$ cat config.mk
export PLATFORM = ihp-sg13g2
export DESIGN_NAME = bit_dcpt
export DESIGN_NICKNAME = d
export VERILOG_FILES = /design/src/rtl/bit_dcpt_pkg.sv /design/src/rtl/bit_dcpt_dec.sv /design/src/rtl/bit_dcpt.sv
export SDC_FILE = /design/constraint.sdc
export NUM_CORES = 1
export LEC_CHECK = 0
export ABC_AREA = 1
export BUFFER_PORTS_ARGS = -buffer_cell sg13g2_buf_2
export CORE_AREA = 20 20 83 86
export DETAILED_ROUTE_END_ITERATION = 6
export DIE_AREA = 0 0 103 106
export HOLD_SLACK_MARGIN = 0.05
export PLACE_DENSITY_LB_ADDON = 0.1
export SLEW_MARGIN = 20
export SYNTH_ARGS = -nofsm -noshare
export SYNTH_HDL_FRONTEND = slang
export SYNTH_HIERARCHICAL = 1
export SYNTH_SLANG_ARGS = --single-unit
$ cat constraint.sdc
create_clock -name clk -period 1.2 [get_ports clk]
set_input_delay 0.12 -clock clk [delete_from_list [all_inputs] [get_ports clk]]
set_output_delay 0.12 -clock clk [all_outputs]
set_load 0.005 [all_outputs]
$ cat src/rtl/bit_dcpt_pkg.sv
// -----------------------------------------------------------------------------
// bit_dcpt_pkg : shared constants and state encoding for the bit_dcpt counter
// Rev 1.0 : initial release
// -----------------------------------------------------------------------------
`default_nettype none

package bit_dcpt_pkg;

   localparam int DEFAULT_WIDTH = 3;

   typedef enum logic {
      EMPTY = 1'b0,
      RUN   = 1'b1
   } state_e;

endpackage

`default_nettype wire

$ cat src/rtl/bit_dcpt_dec.sv
// -----------------------------------------------------------------------------
// bit_dec : combinational WIDTH-bit decrementer built from a half-subtractor chain
// Rev 1.0 : initial release
// -----------------------------------------------------------------------------
`default_nettype none

module bit_dec
   import bit_dcpt_pkg::*;
#(
   parameter int WIDTH = DEFAULT_WIDTH
) (
   input  logic [WIDTH-1:0] a,
   output logic [WIDTH-1:0] diff,
   output logic             borrow
);

   logic [WIDTH:0] w_b;

   // Subtracting one: the borrow chain is seeded with 1 at the LSB.
   assign w_b[0] = 1'b1;

   for (genvar i = 0; i < WIDTH; i++) begin : g_hs
      assign diff[i]  = a[i] ^ w_b[i];
      assign w_b[i+1] = ~a[i] & w_b[i];
   end

   assign borrow = w_b[WIDTH];

endmodule

`default_nettype wire

$ cat src/rtl/bit_dcpt.sv
// -----------------------------------------------------------------------------
// bit_dcpt : loadable down-counter with terminal-count pulse and optional reload
// Rev 1.0 : initial release
// -----------------------------------------------------------------------------
`default_nettype none

module bit_dcpt
   import bit_dcpt_pkg::*;
#(
   parameter int WIDTH  = DEFAULT_WIDTH,
   parameter int RELOAD = 0
) (
   input  logic             clk,
   input  logic             reset,
   input  logic             activate,
   input  logic             load,
   input  logic [WIDTH-1:0] load_val,
   output logic [WIDTH-1:0] cpt,
   output logic             zero,
   output logic             done
);

   state_e           state_q, state_d;
   logic [WIDTH-1:0] cpt_q, cpt_d;
   logic [WIDTH-1:0] reload_q, reload_d;
   logic             done_q, done_d;
   logic [WIDTH-1:0] dec_diff;
   logic             dec_borrow;

   bit_dec #(.WIDTH(WIDTH)) u_dec (
      .a      (cpt_q),
      .diff   (dec_diff),
      .borrow (dec_borrow)
   );

   always_ff @(posedge clk) begin
      if (reset) begin
         state_q  <= EMPTY;
         cpt_q    <= '0;
         reload_q <= '0;
         done_q   <= 1'b0;
      end else begin
         state_q  <= state_d;
         cpt_q    <= cpt_d;
         reload_q <= reload_d;
         done_q   <= done_d;
      end
   end

   always_comb begin
      state_d  = state_q;
      cpt_d    = cpt_q;
      reload_d = reload_q;
      done_d   = 1'b0;
      if (load) begin
         cpt_d    = load_val;
         reload_d = load_val;
         state_d  = (load_val != '0) ? RUN : EMPTY;
      end else if (activate) begin
         case (state_q)
            RUN: begin
               cpt_d = dec_diff;
               if (cpt_q == WIDTH'(1)) begin
                  done_d  = 1'b1;
                  state_d = EMPTY;
               end
            end
            default: begin
               // EMPTY never decrements, so the counter cannot wrap to all-ones.
               if (RELOAD != 0 && reload_q != '0) begin
                  cpt_d   = reload_q;
                  state_d = RUN;
               end
            end
         endcase
      end
   end

   always @(posedge clk) begin
      if (!reset && !load && activate && state_q == RUN)
         assert (!dec_borrow) else $error("bit_dcpt: decrement committed with borrow");
   end

   assign cpt  = cpt_q;
   assign zero = (cpt_q == '0);
   assign done = done_q;

endmodule

`default_nettype wire

==> reports/metrics.csv, run 1 <==
metric,value,unit
DIE HEIGHT,106,um
nets,75,
worst slew pin tran,0.1566,ns
hold_buf cts,0,
vias per inst,4.552,
Layout fillers,292,
Rel. slew slack,93.76,%
worst skew pair latency,0.14,ns
fin crit period,0.7841,ns
worst reg2reg path depth,6,
Syn-to-layout area delta,24.02,%
Placement Cell Area,716.7,um2
DRC violations left,0,
worst setup margin,0.4159,ns
Ports,12,
core area,3774,um2
CTS resizes,0,
Routed Antenna Nets,0,
most frequent cells in the layout,"buf_2, nand2_1, nor2_1",
Mapped Cells,48,
DR WL/cell,19.03,um
Crit Path Class,reg2reg,
1st-pass router iterations,2,
htree depth,1,
maximum VDD drop,1.336,mV
Num CTS Buffers,3,
CTS Buffer Depth,2,
status,"finished, final reports clean",
hold path cells,2,
pre-CTS WS,0.4120,ns
Worst Skew,0.003090,ns
"commonest non-fill, non-tap cell in the layout",buf_2,
startpoint type of the worst setup path,flop,
IO buf count,11,
syn avg cell area,12.59,um2
antenna cells,0,
clock sink count,5,
pin count of the biggest net entering global routing,8,
post-DP HPWL,1.042,mm
Crit Path Max Fanout,7,
Tap Count,0,
row count,16,
share of layout cells above drive strength 1,23.88,%
via count,305,
Hold Path Class,in2reg,
Final Hold Fails,0,
FMAX,1.275,GHz
vias in the first global route,345,
Initial Utilization,16.01,%
post-layout instance area,749.3,um2
period utilization,65.34,%
max-fanout violation count,0,
first-pass GRT wire length,2.145,mm
GP Congestion,0.4801,
Tot Pwr,0.4077,mW
GRT Overall Usage,1.927,%
"Data arrival, critical path",0.81,ns
CP required,1.22,ns
Routed WL,1.275,mm
RSZ-0062 raised after global routing,false,
Post-CTS Setup Repair Bufs,0,
"Cell Area, Synth",604.2,um2
critical path endpoint category,flop,
Post-Route Setup TNS,0,ns
initial antenna violation count,0,
synth warn,4,
Max-cap violations,0,
DIE AREA,10920,um2
CTS tree,done,
P per Cell Area,544.1,nW/um2
Die X,103,um
clock slew seen by the registers of the worst setup and hold paths,0.04,ns
GRT overflow,0,
"Slew Viols, Final",0,
First DRT Iteration DRCs,13,
root buf cell,buf_2,
Final Setup Violations,0,
leakage,186.8,nW
## flip-flops by register name (all words and copies together) (netlist names)
signal / count
cpt: 3
done: 1
state_q: 1
## critical path: stages, from the launching register on
cell	delay, ns
dfrbpq_1	0.25
nor2_2	0.08
xnor2_1	0.09
inv_1	0.04
o21ai_1	0.08
nor2_1	0.06
nor2_1	0.06
## where the power goes
| part | switching (mW) | internal, mW | total (mW) |
|---|---|---|---|
| registers | 0.00996 | 0.238 | 0.248 |
| clock network | 0.0422 | 0.0515 | 0.0939 |
| logic | 0.0321 | 0.0334 | 0.0655 |
## final cells by class
class	count	area (um2)	share of cell area (%)
clock buffer	3	27.22	3.632
clock inverter	1	5.443	0.7264
inverter	7	38.10	5.085
sequential	5	244.9	32.69
timing repair buffer	12	107.1	14.29
multi-input combinational	34	290.3	38.74
tie	5	36.29	4.843
## through the flow
stage	cells	utilization [%]	hold WS, ns
after floorplan	52	-	0.1727
after global placement	63	18.99	0.2434
after detailed placement	63	18.99	0.2430
after CTS	67	19.86	0.08227
after global routing	67	19.86	0.08710
final	67	19.86	0.09112
## worst paths after layout
check / startpoint / to / slack (ns)
setup reg to reg: cpt[0] / cpt[2] / 0.42
hold reg to reg: state_q / done / 0.36
setup / recovery: cpt[0] / cpt[2] / 0.42
hold / removal: reset / state_q / 0.09
## per-layer routing
layer	wire length, um	part of all wire, %	GRT usage, %	up-vias
Metal2	657	52	4.368	127
Metal4	0	0	0	0
Metal3	617	48	3.456	0
Metal5	0	0	0	-
Metal1	-	-	-	178
Power figures use the tool's default switching activity.
==> inputs of run 2 (changes only) <==
clock period = 0.8 ns   (was 1.2 ns; I/O delays follow)
==> reports/metrics.csv, run 2 (synthesis results as in run 1) <==
metric,value,unit
Final Hold Fails,0,
"Data arrival, critical path",0.64,ns
GRT Overall Usage,1.888,%
post-DP HPWL,1.067,mm
"commonest non-fill, non-tap cell in the layout",buf_2,
nets,79,
row count,16,
Ports,12,
wire length on Metal2,651,um
first-pass GRT wire length,2.095,mm
GP Congestion,0.4798,
Die X,103,um
startpoint type of the worst setup path,flop,
1st-pass router iterations,3,
Num CTS Buffers,3,
Crit Path Class,reg2out,
Post-CTS Setup Repair Bufs,0,
DIE HEIGHT,106,um
IO buf count,11,
Tap Count,0,
Register Area,248.6,um2
share of layout cells above drive strength 1,25.35,%
Crit Path Max Fanout,4,
P per Cell Area,793.9,nW/um2
worst slew pin tran,0.1237,ns
initial antenna violation count,0,
Layout fillers,290,
vias per inst,4.451,
wire length on Metal3,589,um
Initial Utilization,16.01,%
antenna cells,0,
Routed WL,1.241,mm
RSZ-0062 raised after global routing,false,
leakage,186.1,nW
pin count of the biggest net entering global routing,7,
CTS tree,done,
Max-cap violations,0,
critical path endpoint category,primary output,
DR WL/cell,17.48,um
CP required,0.72,ns
core area,3774,um2
Routed Antenna Nets,0,
max FFs per register,3,
fin crit period,0.7244,ns
Final Setup Violations,0,
clock slew seen by the registers of the worst setup and hold paths,0.04,ns
GRT overflow,0,
period utilization,90.55,%
placed insts,66,
"Slew Viols, Final",0,
Syn-to-layout area delta,30.93,%
via count,316,
Post-Route Setup TNS,0,ns
DRC violations left,0,
worst skew pair latency,0.15,ns
CTS Buffer Depth,2,
Rel. slew slack,95.07,%
vias in the first global route,351,
most frequent cells in the layout,"buf_2, nand2_1, nor2_1",
"non-filler cells, final",71,
First DRT Iteration DRCs,18,
htree depth,1,
status,"finished, final reports clean",
max-fanout violation count,0,
FMAX,1.380,GHz
Hold Path Class,in2reg,
Routed Metal4 length,0,um
Worst Skew,0.005577,ns
clock sink count,5,
multi-input logic area,290.3,um2
maximum VDD drop,3.639,mV
DIE AREA,10920,um2
root buf cell,buf_2,
## run 2: final cells by class
| cell class | count | area share [%] |
|---|---|---|
| multi-input combinational | 34 | 36.70 |
| sequential | 5 | 31.42 |
| timing repair buffer | 16 | 18.35 |
| inverter | 7 | 4.817 |
| tie | 5 | 4.587 |
| clock buffer | 3 | 3.440 |
| clock inverter | 1 | 0.6881 |
## run 2: final timing paths
path | start | end | slack [ns] | cells after the start
worst max-delay path | cpt[1] | zero | 0.08 | 3
worst max register to register | cpt[0] | cpt[2] | 0.10 | 6
worst min register to register | state_q | done | 0.36 | 3
worst min-delay path | load | state_q | 0.15 | 3
## run 2: critical path: stages (launching register included)
cell and delay [ns]:
dfrbpq_2 0.20, buf_1 0.10, nor3_1 0.09, buf_2 0.10
## run 2: stage by stage
step	utilization, %	total power [mW]	area, um2	setup slack, ns	hold slack (ns)
detailed placement	19.57	0.4808	738.5	0.08550	0.2067
floorplan	-	0.4385	633.2	0.1072	0.1327
global route	20.96	0.6698	791.1	0.01673	0.1490
global placement	19.57	0.4845	738.5	0.06874	0.2045
finish	20.96	0.6280	791.1	0.07558	0.1496
CTS	20.87	0.6382	787.5	0.04026	0.1455
## run 2: timing repair
| item | in CTS | in global routing |
|---|---|---|
| endpoints found under the hold margin | 1 | 0 |
| gates resized for setup | 0 | 2 |
| hold buffers | 1 | 0 |
| endpoints found under the setup margin | 0 | 2 |
## run 2: power breakdown
group          total [mW]  switching [mW]  internal (mW)
clock network       0.147          0.0693         0.0774
registers           0.369         0.00915          0.360
logic               0.112          0.0553         0.0570
total               0.628           0.134          0.494
## run 2: layer usage
layer   global-route usage, %  part of all wire [%]
Metal3                  3.357                    47
Metal2                  4.322                    52
Metal5                      0                     0
Metal4                      0                     0
==> inputs of run 3 (changes only) <==
CELL_PAD_IN_SITES_DETAIL_PLACEMENT = 1   (was default)
CELL_PAD_IN_SITES_GLOBAL_PLACEMENT = 1   (was default)
==> reports/metrics.csv, run 3 (synthesis results as in run 1) <==
metric,value,unit
vias in the first global route,359,
Layout fillers,303,
CP required,0.82,ns
period utilization,92.12,%
GRT Overall Usage,1.984,%
max-fanout violation count,0,
startpoint type of the worst setup path,flop,
Syn-to-layout area delta,33.93,%
nets,81,
FMAX,1.357,GHz
NetSw,0.1385,mW
clock slew seen by the registers of the worst setup and hold paths,0.04,ns
antenna cells,0,
htree depth,1,
Tap Count,0,
via count,306,
crit path cell chain,nor2_2 > xnor2_1 > inv_1 > o21ai_1 > nor2_1 > nor2_1,
critical path's most frequent cell,nor2_1,
RSZ-0062 raised after global routing,true,
row count,16,
Metal2 GRT Util,4.598,%
pin count of the biggest net entering global routing,7,
P per Cell Area,788.0,nW/um2
pre-CTS WS,0.03428,ns
1st-pass router iterations,2,
most frequent cells in the layout,"buf_2, nand2_1, nor2_1",
hold path cells,3,
DIE AREA,10920,um2
GRT overflow,0,
CP Buf/Inv Count,1,
Max-cap violations,0,
initial antenna violation count,0,
cell family with most CP delay,flip-flops,
Post-Route Setup TNS,0,ns
DIE HEIGHT,106,um
vias per inst,4.192,
post-layout instance area,809.2,um2
leakage,181.3,nW
worst skew pair latency,0.14,ns
Final Setup Violations,0,
critical path endpoint category,flop,
CP max stage delay,0.20,ns
Placement Cell Area,738.5,um2
Crit Path Max Fanout,3,
"commonest non-fill, non-tap cell in the layout",buf_2,
GR Util Metal4,0,%
global route hottest layer,Metal2,
Worst Skew,0.005557,ns
worst slew pin tran,0.1314,ns
hold slack,0.1552,ns
Comb pwr share,18.9,%
first-pass GRT wire length,2.203,mm
worst setup margin,0.06302,ns
Cell Int Power,0.4990,mW
Crit Path Class,reg2reg,
Initial Utilization,16.01,%
fin crit period,0.7370,ns
Worst path slowest cell,dfrbpq_2,
status,"finished, final reports clean",
CTS Buffer Depth,2,
Routed WL,1.338,mm
First DRT Iteration DRCs,10,
Sequential Power Share,57.9,%
DR WL/cell,18.33,um
CTS tree,done,
Crit path depth,6,
Tot Pwr,0.6377,mW
worst reg2reg path depth,6,
max FFs per register,3,
Ports,12,
IO buf count,11,
Clock power frac,23.2,%
"Slew Viols, Final",0,
share of layout cells above drive strength 1,27.40,%
Num CTS Buffers,3,
Hold Path Class,in2reg,
Die X,103,um
core area,3774,um2
GP Congestion,0.4822,
maximum VDD drop,2.416,mV
DRC violations left,0,
Final Hold Fails,0,
Rel. slew slack,94.76,%
root buf cell,buf_2,
Routed Antenna Nets,0,
switching fraction of total power,21.71,%
GR Metal3 Demand/Resource,3.489,%
clock sink count,5,
"Data arrival, critical path",0.76,ns
[run 3: per-layer routing]
| metal | vias up | wire length, um |
|---|---|---|
| Metal1 | 190 | - |
| Metal2 | 116 | 739 |
| Metal3 | 0 | 598 |
| Metal4 | 0 | 0 |
| Metal5 | - | 0 |
[run 3: repair_timing]
item,4_1_cts,5_1_grt
gates resized for setup,0,4
endpoints found under the hold margin,1,0
setup buffers,0,2
endpoints found under the setup margin,0,2
hold buffers,1,0
[run 3: power by group through the flow]
stage	logic (mW)	clock network, mW	registers [mW]
2_1_floorplan	0.0658	0	0.373
3_3_place_gp	0.114	0	0.371
3_5_place_dp	0.112	0	0.372
4_1_cts	0.116	0.158	0.368
5_1_grt	0.137	0.172	0.371
6_report	0.120	0.148	0.369
[run 3: metrics by stage]
| step | utilization (%) | cells |
|---|---|---|
| global route | 21.44 | 73 |
| finish | 21.44 | 73 |
| CTS | 20.87 | 71 |
| floorplan | - | 52 |
| global placement | 19.57 | 66 |
| detailed placement | 19.57 | 66 |
[run 3: worst register-to-register path, stage by stage, from the launching register on]
cell and delay [ns]:
dfrbpq_2 0.20, nor2_2 0.05, xnor2_1 0.10, inv_1 0.04, o21ai_1 0.12, nor2_1 0.06, nor2_1 0.05
[run 3: cell type report]
class,count,area [um2],area share [%]
Clock buffer,3,27.22,3.363
Sequential cell,5,250.4,30.94
Timing Repair Buffer,18,161.5,19.96
Inverter,7,38.10,4.709
Multi-Input combinational cell,34,290.3,35.87
Tie cell,5,36.29,4.484
Clock inverter,1,5.443,0.6726
[run 3: path summary, 6_finish.rpt]
check	startpoint	end	slack [ns]
max	cpt[1]	cpt[2]	0.06
min	load	state_q	0.16
max reg2reg	cpt[1]	cpt[2]	0.06
min reg2reg	state_q	done	0.36
